This run uses the ASAP7 PDK with modified .lib files. The gates' delay, capacitance and power values were changed, so the results differ from those of the original ASAP7. The other PDK files (.lef, .gds, wire RC) are unchanged.

===== config.mk =====
export PLATFORM = asap7
export DESIGN_NAME = matmul_seq_ctrl
export DESIGN_NICKNAME = d
export VERILOG_FILES = /design/src/rtl/matmul_seq_ctrl.sv
export SDC_FILE = /design/constraint.sdc
export NUM_CORES = 1
export LEC_CHECK = 0
export BC_NLDM_LIB_FILES = /design/modified/asap7sc7p5t_AO_RVT_FF_nldm_211120.lib /design/modified/asap7sc7p5t_INVBUF_RVT_FF_nldm_220122.lib /design/modified/asap7sc7p5t_OA_RVT_FF_nldm_211120.lib /design/modified/asap7sc7p5t_SIMPLE_RVT_FF_nldm_211120.lib /design/modified/asap7sc7p5t_SEQ_RVT_FF_nldm_220123.lib
export BUFFER_PORTS_ARGS = -buffer_cell BUFx2_ASAP7_75t_R
export CAP_MARGIN = 30
export CORE_MARGIN = 0.75
export CORE_UTILIZATION = 58
export CORNER = BC
export DETAILED_ROUTE_END_ITERATION = 7
export PLACE_DENSITY = 0.81
export RECOVER_POWER = 50
export SLEW_MARGIN = 20
export SYNTH_ARGS = -nofsm -noshare
export SYNTH_HDL_FRONTEND = slang
export SYNTH_SLANG_ARGS = --single-unit

===== constraint.sdc =====
# times in ps, capacitances in fF
create_clock -name clk -period 244 [get_ports clk]
set_input_delay 12.2 -clock clk [delete_from_list [all_inputs] [get_ports clk]]
set_output_delay 12.2 -clock clk [all_outputs]
set_load 10 [all_outputs]

===== src/rtl/matmul_seq_ctrl.sv =====
// -----------------------------------------------------------------------------
// matmul_seq_ctrl
//
// Sequencer for a 2x2 signed matrix multiplier. One A word and one B word are
// taken through a valid/ready handshake, a single multiply-accumulate datapath
// is time-shared over eight steps to form C = A x B, and the four C elements
// are then streamed out one per handshake in row-major order.
//
// Ports:
//   clk        system clock, all state updates on the rising edge
//   rst        synchronous active-high reset (overrides ena)
//   ena        tile enable; when low every register holds its value
//   in_valid   A/B operand words are valid
//   in_ready   controller can accept operands (IDLE and enabled)
//   a_word     packed A, a00 in the most significant element slot
//   b_word     packed B, same packing as A
//   out_valid  out_data/out_idx carry a C element
//   out_ready  consumer accepts the current C element
//   out_data   C element, sign-extended to OUT_W (0 outside OUTPUT)
//   out_idx    element index: 0=c00, 1=c01, 2=c10, 3=c11
//   busy       high while computing or streaming results
//   done       one-cycle pulse after c11 has been accepted
// -----------------------------------------------------------------------------
module matmul_seq_ctrl #(
    parameter int ELEM_W = 2,
    parameter int OUT_W  = 8
) (
    input  logic                  clk,
    input  logic                  rst,
    input  logic                  ena,
    input  logic                  in_valid,
    output logic                  in_ready,
    input  logic [4*ELEM_W-1:0]   a_word,
    input  logic [4*ELEM_W-1:0]   b_word,
    output logic                  out_valid,
    input  logic                  out_ready,
    output logic [OUT_W-1:0]      out_data,
    output logic [1:0]            out_idx,
    output logic                  busy,
    output logic                  done
);

    // Product of two ELEM_W signed values fits in 2*ELEM_W bits; the sum of
    // two such products needs one extra bit, so the accumulator never wraps.
    localparam int PW = 2 * ELEM_W;
    localparam int CW = PW + 1;

    localparam logic [1:0] S_IDLE    = 2'd0;
    localparam logic [1:0] S_COMPUTE = 2'd1;
    localparam logic [1:0] S_OUTPUT  = 2'd2;

    logic [1:0]               r_state;
    logic [2:0]               r_step;
    logic [1:0]               r_idx;
    logic                     r_done;
    logic [4*ELEM_W-1:0]      r_a;
    logic [4*ELEM_W-1:0]      r_b;
    logic signed [CW-1:0]     r_acc;
    logic signed [CW-1:0]     r_c [4];

    // Unpacked operand elements, index n = row*2 + col.
    logic signed [ELEM_W-1:0] w_a_el [4];
    logic signed [ELEM_W-1:0] w_b_el [4];

    genvar gi;
    generate
        for (gi = 0; gi < 4; gi++) begin : g_unpack
            // Element 0 (x00) sits in the most significant slot.
            assign w_a_el[gi] = r_a[(3-gi)*ELEM_W +: ELEM_W];
            assign w_b_el[gi] = r_b[(3-gi)*ELEM_W +: ELEM_W];
        end
    endgenerate

    // Step decode: element e = step[2:1] (row e[1], col e[0]), term k = step[0].
    logic [1:0]               w_e;
    logic                     w_k;
    logic [1:0]               w_a_sel_idx;
    logic [1:0]               w_b_sel_idx;
    logic signed [ELEM_W-1:0] w_a_sel;
    logic signed [ELEM_W-1:0] w_b_sel;
    logic signed [PW-1:0]     w_a_ext;
    logic signed [PW-1:0]     w_b_ext;
    logic signed [PW-1:0]     w_prod;
    logic signed [CW-1:0]     w_prod_ext;
    logic signed [CW-1:0]     w_sum;

    assign w_e         = r_step[2:1];
    assign w_k         = r_step[0];
    assign w_a_sel_idx = {w_e[1], w_k};   // A[i][k]
    assign w_b_sel_idx = {w_k, w_e[0]};   // B[k][j]
    assign w_a_sel     = w_a_el[w_a_sel_idx];
    assign w_b_sel     = w_b_el[w_b_sel_idx];

    // Operands are widened to the product width first so the multiply is
    // evaluated at full precision without relying on context sizing.
    assign w_a_ext    = {{ELEM_W{w_a_sel[ELEM_W-1]}}, w_a_sel};
    assign w_b_ext    = {{ELEM_W{w_b_sel[ELEM_W-1]}}, w_b_sel};
    assign w_prod     = w_a_ext * w_b_ext;
    assign w_prod_ext = {w_prod[PW-1], w_prod};
    assign w_sum      = r_acc + w_prod_ext;

    // Sequential state. With ena low nothing moves, including the done pulse.
    always_ff @(posedge clk) begin
        if (rst) begin
            r_state <= S_IDLE;
            r_step  <= 3'd0;
            r_idx   <= 2'd0;
            r_done  <= 1'b0;
            r_a     <= '0;
            r_b     <= '0;
            r_acc   <= '0;
            r_c     <= '{default: '0};
        end else if (ena) begin
            r_done <= 1'b0;
            case (r_state)
                S_IDLE: begin
                    // in_ready is exactly "IDLE and ena", so in_valid alone
                    // completes the handshake here.
                    if (in_valid) begin
                        r_a     <= a_word;
                        r_b     <= b_word;
                        r_step  <= 3'd0;
                        r_idx   <= 2'd0;
                        r_acc   <= '0;
                        r_state <= S_COMPUTE;
                    end
                end
                S_COMPUTE: begin
                    if (!w_k) begin
                        r_acc <= w_prod_ext;
                    end else begin
                        // Second term closes the element; the accumulator is
                        // cleared so nothing leaks into the next element.
                        r_c[w_e] <= w_sum;
                        r_acc    <= '0;
                    end
                    r_step <= r_step + 3'd1;
                    if (r_step == 3'd7) begin
                        r_state <= S_OUTPUT;
                        r_idx   <= 2'd0;
                    end
                end
                S_OUTPUT: begin
                    if (out_ready) begin
                        r_idx <= r_idx + 2'd1;
                        if (r_idx == 2'd3) begin
                            r_state <= S_IDLE;
                            r_done  <= 1'b1;
                        end
                    end
                end
                default: begin
                    r_state <= S_IDLE;
                end
            endcase
        end
    end

    // Output decode, all from registered state apart from the ena gate on
    // in_ready.
    logic signed [CW-1:0] w_c_sel;
    assign w_c_sel = r_c[r_idx];

    assign in_ready  = (r_state == S_IDLE) && ena;
    assign out_valid = (r_state == S_OUTPUT);
    assign busy      = (r_state == S_COMPUTE) || (r_state == S_OUTPUT);
    assign done      = r_done;
    assign out_idx   = r_idx;
    // OUT_W is expected to be wider than the C element width.
    assign out_data  = (r_state == S_OUTPUT) ?
                       {{(OUT_W-CW){w_c_sel[CW-1]}}, w_c_sel} : '0;

endmodule


===== asap7_excerpts/config.mk =====
# Excerpt of asap7/config.mk
# A value set with ?= is a default, which the design's own settings replace.
export DONT_USE_CELLS          = *x1p*_ASAP7* *xp*_ASAP7*
export DONT_USE_CELLS          += SDF* ICG*
export PLACE_DENSITY ?= 0.60
export MIN_ROUTING_LAYER       ?= M2
export MIN_CLK_ROUTING_LAYER   ?= M4
export MAX_ROUTING_LAYER       ?= M7

===== asap7_excerpts/tech.lef =====
# Excerpt of asap7/lef/asap7_tech_1x_201209.lef
LAYER M2
  TYPE ROUTING ;
  DIRECTION HORIZONTAL ;
  WIDTH 0.018 ;
  PITCH 0.045 0.036 ;
END M2
LAYER M3
  TYPE ROUTING ;
  DIRECTION VERTICAL ;
  PITCH 0.036 ;
  WIDTH 0.018 ;
END M3
LAYER M4
  TYPE ROUTING ;
  DIRECTION HORIZONTAL ;
  PITCH 0.048 ;
  WIDTH 0.024 ;
END M4
LAYER M5
  TYPE ROUTING ;
  DIRECTION VERTICAL ;
  PITCH 0.048 ;
  WIDTH 0.024 ;
END M5
LAYER M6
  TYPE ROUTING ;
  DIRECTION HORIZONTAL ;
  PITCH 0.064 ;
  WIDTH 0.032 ;
END M6
LAYER M7
  TYPE ROUTING ;
  DIRECTION VERTICAL ;
  PITCH 0.064 ;
  WIDTH 0.032 ;
  TYPE ROUTING ;
  DIRECTION VERTICAL ;
END M7
# Excerpt of asap7/lef/asap7sc7p5t_28_R_1x_220121a.lef
SITE asap7sc7p5t
  CLASS CORE ;
  SIZE 0.054 BY 0.270 ;
END asap7sc7p5t

===== asap7_excerpts/setRC.tcl =====
# Excerpt of asap7/setRC.tcl
# kohm/um and fF/um, for estimates until the routed wires are extracted.
set_layer_rc -layer M2 -resistance 4.62311E-02 -capacitance 1.84542E-01
set_layer_rc -layer M3 -resistance 3.63251E-02 -capacitance 1.53955E-01
set_layer_rc -layer M4 -resistance 2.03083E-02 -capacitance 1.89434E-01
set_layer_rc -layer M5 -resistance 1.93005E-02 -capacitance 1.71593E-01
set_layer_rc -layer M6 -resistance 1.18619E-02 -capacitance 1.76146E-01
set_layer_rc -layer M7 -resistance 1.25311E-02 -capacitance 1.47030E-01
set_wire_rc -signal -resistance 3.23151E-02 -capacitance 1.73323E-01
set_wire_rc -clock -resistance 5.13971E-02 -capacitance 1.44549E-01

===== asap7_excerpts/modified/cells.lib =====
/* modified .lib (not the original values) */
/* An excerpt, not the whole library; the values are the modified ones that the flow read. Cells:
   for some kinds of gate, the type with the most total area after synthesis. It also covers part of
   the worst setup path after synthesis. Some of that path's arcs have their delay table, with only
   the index points near the path's slews and loads. Where several tables fit an arc's edges, the
   slowest sets its delay; tables that set no delay on this path are left out. The other tables are
   samples, cut to their first index points. All files have the units and conditions of the first.
   Everything else is left out. */
/* /design/modified/asap7sc7p5t_AO_RVT_FF_nldm_211120.lib (modified) */
library (asap7sc7p5t_AO_RVT_FF_nldm_211120) {
  delay_model : table_lookup;
  capacitive_load_unit (1,ff);
  leakage_power_unit : "1pW";
  time_unit : "1ps";
  voltage_unit : "1V";
  nom_voltage : 0.77;
  lu_table_template (delay_template_7x7_x1) {
    variable_1 : input_net_transition;
    variable_2 : total_output_net_capacitance;
  }
  cell (AO211x2_ASAP7_75t_R) {
    area : 0.23328;
    leakage_power () {
      value : 69.8522;
    }
    pin (Y) {
      direction : output;
      function : "(A1 * A2) + (B) + (C)";
      timing () {
        related_pin : "B";
        timing_sense : positive_unate;
        timing_type : combinational;
        when : "(A1 * !A2 * !C)";
        cell_fall (delay_template_7x7_x1) {
          index_1 ("5, 10");
          index_2 ("2.88, 5.76");
          values ( \
            "16.9019, 20.4902", \
            "17.8835, 21.4796" \
          );
        }
      }
    }
    pin (A1) {
      direction : input;
      capacitance : 1.06897;
    }
    pin (A2) {
      direction : input;
      capacitance : 1.01295;
    }
    pin (B) {
      direction : input;
      capacitance : 0.967049;
    }
    pin (C) {
      direction : input;
      capacitance : 1.01015;
    }
  }
}
/* /design/modified/asap7sc7p5t_INVBUF_RVT_FF_nldm_220122.lib (modified) */
library (asap7sc7p5t_INVBUF_RVT_FF_nldm_211120) {
  lu_table_template (delay_template_7x7_x1) {
    variable_1 : input_net_transition;
    variable_2 : total_output_net_capacitance;
  }
  cell (BUFx2_ASAP7_75t_R) {
    area : 0.0729;
    leakage_power () {
      value : 85.239;
    }
    pin (Y) {
      direction : output;
      function : "A";
    }
    pin (A) {
      direction : input;
      capacitance : 0.715532;
    }
  }
  cell (BUFx6f_ASAP7_75t_R) {
    area : 0.1458;
    pin (Y) {
      direction : output;
      function : "A";
      timing () {
        related_pin : "A";
        timing_sense : positive_unate;
        timing_type : combinational;
        cell_fall (delay_template_7x7_x1) {
          index_1 ("10, 20");
          index_2 ("5.76, 11.52, 23.04");
          values ( \
            "12.5866, 14.9058, 18.9816", \
            "15.1911, 17.4678, 21.5413" \
          );
        }
      }
    }
    pin (A) {
      direction : input;
      capacitance : 1.65312;
    }
  }
  cell (INVx1_ASAP7_75t_R) {
    area : 0.04374;
    leakage_power () {
      value : 20.222;
    }
    pin (Y) {
      direction : output;
      function : "!A";
      timing () {
        related_pin : "A";
        timing_sense : negative_unate;
        timing_type : combinational;
        cell_rise (delay_template_7x7_x1) {
          index_1 ("5, 10, 20");
          index_2 ("0.72, 1.44, 2.88");
          values ( \
            "3.14032, 4.33438, 6.67255", \
            "4.03397, 5.35117, 7.6788", \
            "5.29867, 7.04831, 9.80532" \
          );
        }
      }
    }
    pin (A) {
      direction : input;
      capacitance : 0.827296;
    }
  }
}
/* /design/modified/asap7sc7p5t_OA_RVT_FF_nldm_211120.lib (modified) */
library (asap7sc7p5t_OA_RVT_FF_nldm_211120) {
  lu_table_template (delay_template_7x7_x1) {
    variable_1 : input_net_transition;
    variable_2 : total_output_net_capacitance;
  }
  power_lut_template (power_template_7x7_x1) {
    variable_1 : input_transition_time;
    variable_2 : total_output_net_capacitance;
  }
  cell (OA211x2_ASAP7_75t_R) {
    area : 0.11664;
    leakage_power () {
      value : 97.7843;
    }
    pin (Y) {
      direction : output;
      function : "(A1 * B * C) + (A2 * B * C)";
      timing () {
        related_pin : "A1";
        timing_sense : positive_unate;
        timing_type : combinational;
        cell_rise (delay_template_7x7_x1) {
          index_1 ("10, 20, 40");
          index_2 ("1.44, 2.88");
          values ( \
            "15.1685, 17.2043", \
            "17.1638, 19.2491", \
            "20.441, 22.5552" \
          );
        }
      }
      internal_power () {
        related_pin : "C";
        when : "(!A1 * A2 * B)";
        rise_power (power_template_7x7_x1) {
          index_1 ("5, 10, 20");
          index_2 ("1.44, 2.88, 5.76");
          values ( \
            "0.133029, 0.136507, 0.141859", \
            "0.131795, 0.135155, 0.140554", \
            "0.130264, 0.133103, 0.134758" \
          );
        }
      }
    }
    pin (A1) {
      direction : input;
      capacitance : 0.676458;
    }
    pin (A2) {
      direction : input;
      capacitance : 0.713024;
    }
    pin (B) {
      direction : input;
      capacitance : 0.546271;
    }
    pin (C) {
      direction : input;
      capacitance : 0.559076;
    }
  }
}
/* /design/modified/asap7sc7p5t_SIMPLE_RVT_FF_nldm_211120.lib (modified) */
library (asap7sc7p5t_SIMPLE_RVT_FF_nldm_250407) {
  lu_table_template (delay_template_7x7) {
    variable_1 : input_net_transition;
    variable_2 : total_output_net_capacitance;
  }
  power_lut_template (power_template_7x7) {
    variable_1 : input_transition_time;
    variable_2 : total_output_net_capacitance;
  }
  cell (AND2x2_ASAP7_75t_R) {
    area : 0.08748;
    cell_leakage_power : 65.8004;
    leakage_power () {
      value : 65.8004;
    }
    pin (Y) {
      direction : output;
      function : "(A * B)";
      timing () {
        related_pin : "B";
        timing_sense : positive_unate;
        timing_type : combinational;
        cell_fall (delay_template_7x7) {
          index_1 ("5, 10");
          index_2 ("1.44, 2.88");
          values ( \
            "8.07905, 9.38011", \
            "9.03147, 10.3326" \
          );
        }
      }
    }
    pin (A) {
      direction : input;
      capacitance : 0.508974;
    }
    pin (B) {
      direction : input;
      capacitance : 0.51931;
    }
  }
  cell (FAx1_ASAP7_75t_R) {
    area : 0.20412;
    cell_leakage_power : 81.4408;
    leakage_power () {
      value : 81.4408;
    }
    pin (CON) {
      direction : output;
      function : "(!A * !B) + (!A * !CI) + (!B * !CI)";
      timing () {
        related_pin : "B";
        timing_sense : negative_unate;
        timing_type : combinational;
        when : "(!A * CI)";
        cell_rise (delay_template_7x7) {
          index_1 ("5, 10, 20");
          index_2 ("2.88, 5.76");
          values ( \
            "23.9305, 37.3284", \
            "25.2463, 38.7057", \
            "27.9796, 41.5152" \
          );
        }
      }
    }
    pin (SN) {
      direction : output;
      function : "(A * B * !CI) + (A * !B * CI) + (!A * B * CI) + (!A * !B * !CI)";
    }
    pin (A) {
      direction : input;
      capacitance : 2.4315;
    }
    pin (B) {
      direction : input;
      capacitance : 2.66796;
    }
    pin (CI) {
      direction : input;
      capacitance : 1.96504;
    }
  }
  cell (NAND2x1_ASAP7_75t_R) {
    area : 0.08748;
    cell_leakage_power : 43.0835;
    leakage_power () {
      value : 43.0835;
    }
    pin (Y) {
      direction : output;
      function : "(!A) + (!B)";
      timing () {
        related_pin : "A";
        timing_sense : negative_unate;
        timing_type : combinational;
        cell_rise (delay_template_7x7) {
          index_1 ("5, 10, 20");
          index_2 ("0.72, 1.44, 2.88");
          values ( \
            "6.82435, 8.58634, 12.0114", \
            "8.2667, 10.0392, 13.4876", \
            "10.819, 12.928, 16.5123" \
          );
        }
      }
      internal_power () {
        related_pin : "B";
        rise_power (power_template_7x7) {
          index_1 ("5, 10");
          index_2 ("0.72, 1.44");
          values ( \
            "0.139856, 0.152907", \
            "0.127557, 0.13888" \
          );
        }
      }
    }
    pin (A) {
      direction : input;
      capacitance : 0.992662;
    }
    pin (B) {
      direction : input;
      capacitance : 0.994106;
    }
  }
  cell (NOR2x1_ASAP7_75t_R) {
    area : 0.08748;
    cell_leakage_power : 25.6888;
    leakage_power () {
      value : 25.6888;
    }
    pin (Y) {
      direction : output;
      function : "(!A * !B)";
      timing () {
        related_pin : "A";
        timing_sense : negative_unate;
        timing_type : combinational;
        cell_rise (delay_template_7x7) {
          index_1 ("5, 10, 20");
          index_2 ("0.72, 1.44, 2.88");
          values ( \
            "4.73646, 6.05516, 8.63438", \
            "5.58723, 6.94802, 9.54015", \
            "6.68329, 8.30574, 11.186" \
          );
        }
      }
    }
    pin (A) {
      direction : input;
      capacitance : 1.15481;
    }
    pin (B) {
      direction : input;
      capacitance : 1.17044;
    }
  }
  cell (OR4x1_ASAP7_75t_R) {
    area : 0.10206;
    cell_leakage_power : 45.7544;
    leakage_power () {
      value : 45.7544;
    }
    pin (Y) {
      direction : output;
      function : "(A) + (B) + (C) + (D)";
      timing () {
        related_pin : "A";
        timing_sense : positive_unate;
        timing_type : combinational;
        cell_rise (delay_template_7x7) {
          index_1 ("5, 10");
          index_2 ("0.72, 1.44, 2.88");
          values ( \
            "5.94077, 7.16738, 9.46779", \
            "6.7896, 8.01769, 10.3248" \
          );
        }
      }
    }
    pin (A) {
      direction : input;
      capacitance : 0.808024;
    }
    pin (B) {
      direction : input;
      capacitance : 0.754783;
    }
    pin (C) {
      direction : input;
      capacitance : 0.753171;
    }
    pin (D) {
      direction : input;
      capacitance : 0.775445;
    }
  }
  cell (XNOR2x1_ASAP7_75t_R) {
    area : 0.17496;
    pin (Y) {
      direction : output;
      function : "(A * B) + (!A * !B)";
      timing () {
        related_pin : "B";
        timing_sense : positive_unate;
        timing_type : combinational;
        when : "A";
        cell_rise (delay_template_7x7) {
          index_1 ("10, 20");
          index_2 ("1.44, 2.88, 5.76");
          values ( \
            "16.6891, 19.1478, 23.4367", \
            "18.4264, 20.9045, 25.2026" \
          );
        }
      }
    }
    pin (A) {
      direction : input;
      capacitance : 2.13515;
    }
    pin (B) {
      direction : input;
      capacitance : 2.15803;
    }
  }
  cell (XNOR2x2_ASAP7_75t_R) {
    area : 0.16038;
    cell_leakage_power : 98.7936;
    leakage_power () {
      value : 98.7936;
    }
    pin (Y) {
      direction : output;
      function : "(A * B) + (!A * !B)";
    }
    pin (A) {
      direction : input;
      capacitance : 1.37444;
    }
    pin (B) {
      direction : input;
      capacitance : 1.28821;
    }
  }
}
/* /design/modified/asap7sc7p5t_SEQ_RVT_FF_nldm_220123.lib (modified) */
library (asap7sc7p5t_SEQ_RVT_FF_nldm_220123) {
  lu_table_template (delay_template_7x7) {
    variable_1 : input_net_transition;
    variable_2 : total_output_net_capacitance;
  }
  power_lut_template (passive_power_template_7x1) {
    variable_1 : input_transition_time;
  }
  cell (DFFHQNx1_ASAP7_75t_R) {
    area : 0.2916;
    leakage_power () {
      value : 135.628;
    }
    pin (QN) {
      direction : output;
      function : "IQN";
      timing () {
        related_pin : "CLK";
        timing_sense : non_unate;
        timing_type : rising_edge;
        cell_fall (delay_template_7x7) {
          index_1 ("5, 10");
          index_2 ("1.44, 2.88, 5.76");
          values ( \
            "18.9682, 22.0297, 26.7255", \
            "19.7781, 22.8404, 27.5356" \
          );
        }
      }
    }
    pin (CLK) {
      direction : input;
      capacitance : 0.615972;
      internal_power () {
        when : "(!D * !QN)";
        fall_power (passive_power_template_7x1) {
          index_1 ("5, 10, 20");
          values ( \
            "0.496358, 0.492351, 0.488785" \
          );
        }
      }
    }
    pin (D) {
      direction : input;
      capacitance : 0.733193;
    }
    ff (IQN,IQNN) {
      clocked_on : "CLK";
      next_state : "!D";
    }
  }
}

Results with the modified .lib:
### Word level (Yosys, flattened, before mapping)

Cells that the tools add are included.

| word-level totals | value |
|---|---|
| register bits | 49 |
| bits of input ports | 21 |
| output and inout bits | 14 |

| cells by class | value |
|---|---|
| $add $sub $neg | 3 |
| multiply operators | 1 |
| $lt $le $gt $ge | 5 |
| equality and inequality tests | 8 |
| mux-type cells | 30 |
| bitwise logic cells | 4 |
| reductions and logical operators | 11 |

Operator list:

| kind | count |
|---|---|
| two-way mux 5 bit | 5 |
| two-way mux 2 bit | 11 |
| bitwise mux 20 bit | 1 |
| greater-or-equal comparator 3 bit, second input constant | 4 |
| inverter 2 -> 3 bit | 4 |
| one-hot mux 2 bit (3 select lines) | 2 |
| binary-select mux 5 bit (select 2 bit) | 1 |
| demux 5 bit (select 2 bit) | 1 |
| one-hot mux 5 bit (2 select lines) | 1 |
| AND reduction 5 bit | 2 |
| AND reduction 3 bit | 3 |
| binary-select mux 2 bit (select 2 bit) | 2 |
| two-way mux 8 bit | 1 |
| one-hot mux 3 bit (2 select lines) | 1 |
| adder 5 x 4 -> 5 bit | 1 |
| equality test 2 bit, second input constant | 2 |
| multiplier 2 x 2 -> 4 bit | 1 |
| inequality test 2 x 1 -> 1 bit, second input constant | 2 |
| inequality test 2 bit, second input constant | 2 |
| adder 3 x 1 -> 3 bit, second input constant | 1 |
| equality test 3 bit, second input constant | 1 |
| < comparator 3 x 1 -> 1 bit, second input constant | 1 |
| two-way mux 1 bit | 3 |
| two-way mux 3 bit | 1 |
| other kinds (7) | 8 |

### Longest topological paths before layout

| logic depth | value |
|---|---|
| depth after elaboration | 7 |
| mapped depth | 10 |
| gate-level depth less buffers | 10 |

### Least setup slack after synthesis

No wires, ideal clock.

| timing path | value |
|---|---|
| path type | reg2reg |
| start | reg r_step[1] |
| end | reg r_c[18] (netlist bit) |
| setup time | 7.9 ps |
| arrival time | 226.1 ps |
| data required time | 236.1 ps |
| slack | 9.9 ps |
| stages on the path, launching flop included | 11 |
| buffers on the path | 1 |
| cell sequence | DFFHQNx1 BUFx6f AND2x2 AO211x2 AOI22x1 XNOR2x2 FAx1 FAx1 XNOR2x2 XNOR2x1 OA211x2 |

| on the way | value |
|---|---|
| longest elaborated chain between the ends | 7 |
| elaborated cells between the ends (all ways) | 13 |
| those cells by class | add/sub: 1; mul: 1; order compare: 2; mux: 6; bitwise: 2; reduce/logical: 1 |

Ends and longest elaborated chain:

| element | RTL line | source |
|---|---|---|
| start, declared | 53 | `logic [2:0] r_step;` |
| start signal, assigned | 137 | `r_step <= r_step + 3'd1;` |
| inverter 2 -> 3 bit (implied by the code) | 92 | `assign w_b_sel = w_b_el[w_b_sel_idx];` |
| binary-select mux 2 bit (select 2 bit) | 92 |  |
| two-way mux 2 bit (implied by the code) (2 in a row) | 92 |  |
| multiplier 2 x 2 -> 4 bit | 98 | `assign w_prod = w_a_ext * w_b_ext;` |
| adder 5 x 4 -> 5 bit | 100 | `assign w_sum = r_acc + w_prod_ext;` |
| bitwise mux 20 bit (*) | 134 | `r_c[w_e] <= w_sum;` |
| end signal, assigned by index | 134 |  |
| end, declared | 59 | `logic signed [CW-1:0] r_c [4];` |

Every way passes the cells marked *; elsewhere a longest branch is shown, timed or not. The select of a mux whose other input is x is not followed.
A chain may end at the register's enable or synchronous reset.

### Worst setup path in the final report

| timing path | value |
|---|---|
| start | reg r_step[0] |
| end | reg r_c[8] (netlist bit) |

| on the way | value |
|---|---|
| longest elaborated chain between the ends | 7 |
| elaborated cells between the ends (all ways) | 12 |
| those cells by class | add/sub: 1; mul: 1; mux: 7; bitwise: 2; reduce/logical: 1 |

Ends and longest elaborated chain:

| element | RTL line |
|---|---|
| inverter 2 -> 3 bit (on tied branches) | 91, 92 |
| binary-select mux 2 bit (select 2 bit) (on tied branches) | 91, 92 |
| two-way mux 2 bit (on tied branches) (2 in a row) | 91, 92 |
| multiplier 2 x 2 -> 4 bit | 98 |
| adder 5 x 4 -> 5 bit | 100 |
| bitwise mux 20 bit | 134 |

Parallel ways exist; a longest one is shown, timed or not. The select of a mux whose other input is x is not followed.

### The excerpt's cells in the synthesized netlist

Instances and area:

| library cell | count | total area (µm²) |
|---|---|---|
| DFFHQNx1 | 48 | 13.997 |
| OA211x2 | 45 | 5.249 |
| NAND2x1 | 52 | 4.549 |
| AO211x2 | 8 | 1.866 |
| BUFx2 | 22 | 1.604 |
| AND2x2 | 17 | 1.487 |
| NOR2x1 | 14 | 1.225 |
| INVx1 | 23 | 1.006 |
| FAx1 | 2 | 0.408 |
| OR4x1 | 4 | 0.408 |
| XNOR2x2 | 2 | 0.321 |
| XNOR2x1 | 1 | 0.175 |
| BUFx6f | 1 | 0.146 |
| types not in the excerpt (23) | 67 | 8.092 |
| all cells | 306 | 40.532 |

### Slew, load and delay along the worst setup path after synthesis

No wires, ideal clock.

| start of the path | value |
|---|---|
| path type | reg2reg |
| launch clock arrival | 0.0 ps |

Arcs:

| library cell | pins | edge in and out | slew at the input (ps) | load (fF) | cell delay (ps) |
|---|---|---|---|---|---|
| DFFHQNx1 | CLK -> QN | rise -> fall | 0.0 | 2.48 | 20.4 |
| BUFx6f | A -> Y | fall -> fall | 12.0 | 7.61 | 13.9 |
| AND2x2 | B -> Y | fall -> fall | 8.4 | 0.97 | 8.3 |
| AO211x2 | B -> Y | fall -> fall | 3.6 | 3.68 | 17.6 |
| AOI22x1 | B1 -> Y | fall -> rise | 11.7 | 4.81 | 18.7 |
| XNOR2x2 | B -> Y | rise -> fall | 30.8 | 4.21 | 33.6 |
| FAx1 | B -> CON | fall -> rise | 15.6 | 3.36 | 29.0 |
| FAx1 | B -> CON | rise -> fall | 48.6 | 1.17 | 22.2 |
| XNOR2x2 | B -> Y | fall -> rise | 26.8 | 2.14 | 26.7 |
| XNOR2x1 | B -> Y | rise -> rise | 11.4 | 2.72 | 19.1 |
| OA211x2 | A1 -> Y | rise -> rise | 23.2 | 0.73 | 16.7 |

| at the end point | value |
|---|---|
| arrival time | 226.1 ps |
| data required time | 236.1 ps |
| slack | 9.9 ps |

Results with the modified .lib:
==> results by group <==
Clocking
  • Post-CTS Setup Inserts: 0
  • Num CTS Buffers: 5
  • # hold bufs at CTS: 17
  • Worst skew pair latency: about 38 ps
  • Htree depth: 2
  • CTS resizes: 0
  • CTS tree: done
  • CTS Sinks: 48
  • Clock-pin slew on the worst setup and hold paths: 31 ps
  • Root Driver: BUFx2
  • Max clock buf depth: 2

Run status
  • Status: completed

Yosys
  • Synth cell count leaders: 52 x NAND2x1, 48 x DFFHQNx1, 45 x OA211x2, 23 x INVx1, 22 x BUFx2
  • Sequential fraction of the synthesis area: 0.3453
  • Average size of a mapped cell: 0.1325 um^2
  • Ys async rst share: 0
  • Area leader, netlist: DFFHQNx1
  • Simple-Gate Fraction of Synth Area: 0.2255
  • Top FF cell, synth: DFFHQNx1
  • Synth area leaders: DFFHQNx1 35%, OA211x2 13%, NAND2x1 11%
  • Post-Syn Area: 40.53 um^2
  • Synth unique cells: 36
  • Synth Warn #: 1
  • Mapped Cells: about 300
  • Syn nets: between 300 and 400
  • Complex-gate fraction of the synthesized area: 0.3320
  • Combinational family with the most area after synthesis: compound AO/OA/AOI/OAI gates
  • Top-area cell type share of the netlist area: 0.3453
  • Area share of xor/xnor cells in the synthesized design: 0.01619
  • Post-synthesis adder-cell area fraction: 0.01007
  • Yosys reg bits: 48
  • Most frequent cell after synthesis: NAND2x1

Power and ir drop
  • Pleak: roughly 23 nW
  • Power Dens Cells: 9648 nW/um^2
  • VDD IR-drop max: 3497 uV

Final layout
  • Final Cell Area: 45.71 um^2
  • Fraction of layout cells with a size suffix above 1: 0.4816
  • FILL cells: 364
  • Nets: 376
  • Area Overhead vs Synth: 12.77%
  • Diode count: 0

Die
  • Die H: 9.859 um
  • Row count: 30
  • Area of the core: around 67 um^2
  • Initial core utilization: 0.6017
  • Ports: 35
  • Die area: a little under 100 um^2
  • Die W: 9.859 um

Min path
  • Hold path startpoint: ena
  • Hold EP: done
  • Hold Path Class: input pin to flip-flop
  • Hold depth: 3

Timing
  • Final Hold Fails: 0
  • Minimum clock period: around 240 ps
  • Max-slew violations: 0
  • RSZ-0062 raised after global routing: no
  • Setup violators final: 0
  • Worst Max-Slew Pin Slew: 116.4 ps
  • FMAX: 4220 MHz
  • Setup TNS: 0 ps
  • Layout Skew: 4.562 ps
  • Ratio of final minimum period to clock period: 0.9712
  • Max-slew headroom: 0.6363

Global routing
  • Largest net degree at the start of global routing: 41
  • Grt ovf: 0
  • First-pass GRT wire length: ~1200 um
  • Total GRT Usage: 0.09132
  • Vias in the first global route: 2688

Worst setup path
  • R2R depth: 9
  • Crit path largest cell delay: 34 ps
  • CP Class: flip-flop to flip-flop
  • Critical Path Source Type: flip-flop
  • Crit Reg-Reg Endpoint: r_c[8]
  • Reg-to-reg critical path startpoint: r_step[0]
  • Slowest stage cell on the critical path: DFFHQNx1
  • Data required time at the worst endpoint: 276 ps
  • WP data arrival: 269 ps
  • Critical Path Fanout Max: 7
  • Critical-path cell list: INVx2 -> AO211x2 -> AOI22x1 -> XNOR2x2 -> FAx1 -> FAx1 -> XNOR2x2 -> XNOR2x1 -> OA211x2
  • Reg-to-reg slack, setup: 7 ps
  • CP endpoint kind: flip-flop

Detailed routing
  • WL final: approximately 710 um
  • Number of remaining DRC errors: 0
  • Drt via density: 6.961
  • Vias: 2875
  • DRT iter0 DRCs: 56
  • DRT Pass-1 Iters: 4
  • Number of routed nets with antenna violations: 0
  • Drt wl/cell: 1.712 um

Placement
  • GPL Wtd Cong: about 0.53
  • Placement Cell Area: 43.54 um^2
  • DP HPWL: about 500 um
  • Input/output buffers: 34

Flow run
  • Max cap viols: 0
## report_power, final
part / internal, mW / switching (mW) / total [mW]
combinational: 0.0321 / 0.0507 / 0.0828
sequential: 0.208 / 0.00910 / 0.217
clock: 0.0285 / 0.113 / 0.141
total: 0.269 / 0.172 / 0.441
## how the worst max path moves through the flow
| stage | cells after the start | slack, ps | startpoint | end |
|---|---|---|---|---|
| 6_report | 9 | 7 | r_step[0] | r_c[8] |
| 5_1_grt | 9 | 0.9 | r_step[0] | r_c[18] |
| 4_1_cts | 9 | 7 | r_step[0] | r_c[8] |
| 3_5_place_dp | 9 | 9 | r_step[0] | r_c[8] |
| 3_3_place_gp | 9 | 13 | r_step[0] | r_c[18] |
| 2_1_floorplan | 10 | 10 | r_step[1] | r_c[18] |
## cell families after synthesis
| group | count (synthesis) |
|---|---|
| DFF | 48 |
| xor gates and xnor gates | 4 |
| buffers and inverters | 48 |
| adders and majority gates | 2 |
| AOI/OAI and AO/OA | 102 |
| and+or+nand+nor | 102 |
## area by class of cell
type	instances	area [um^2]	area share
sequential	48	14.00	0.3062
inverter	25	1.123	0.02456
timing repair buffer	63	4.666	0.1021
multi-input combinational	210	23.66	0.5177
clock inverter	2	0.1458	0.003190
tap	60	1.750	0.03828
clock buffer	5	0.3645	0.007974
## sequential cells by signal (all words and copies together) (netlist names)
| name | flops |
|---|---|
| r_c | 20 |
| r_a | 8 |
| r_b | 8 |
| r_acc | 4 |
| r_step | 3 |
| out_idx | 2 |
| r_state | 2 |
| done | 1 |
## critical path, delay by kind of cell (launching register included)
| kind | cells | cell delay, ps |
|---|---|---|
| xor+xnor | 3 | 79 |
| fa+ha+maj | 2 | 54 |
| compound gates | 3 | 51 |
| flops | 1 | 34 |
| buf+inv | 1 | 11 |
## cell usage in the layout (no fill, tap or decap), types with 5 or more instances in the layout
cell type  instances
AND2x2            17
AO32x1             7
OA211x2           45
INVx1             23
AO211x2            8
BUFx2             63
NAND2x1           52
NOR2x1            14
AO21x1             7
BUFx3              5
OA21x2            13
DFFHQNx1          48
## metrics by stage
| stage | setup WS (ps) | hold slack (ps) | power (mW) | util | std cells |
|---|---|---|---|---|---|
| 2_1_floorplan | 9.933 | 22.04 | 0.2849 | - | 306 |
| 3_3_place_gp | 12.94 | 29.12 | 0.2996 | 0.6463 | 383 |
| 3_5_place_dp | 8.961 | 29.35 | 0.3004 | 0.6463 | 383 |
| 4_1_cts | 7.499 | 0.3629 | 0.4401 | 0.6723 | 407 |
| 5_1_grt | 0.8772 | 0.003567 | 0.4542 | 0.6786 | 413 |
| 6_report | 7.027 | 0.4254 | 0.4410 | 0.6786 | 413 |
## layer usage
metal  vias to the layer above  track usage  wire (um)
M1                        1170            -          -
M2                        1534       0.2100        275
M3                         146       0.1859        357
M4                          25      0.02291         58
M5                           0      0.02219         15
M6                           0            0          0
M7                           -            0          0
Note: power is estimated with default switching activity, not from simulation.
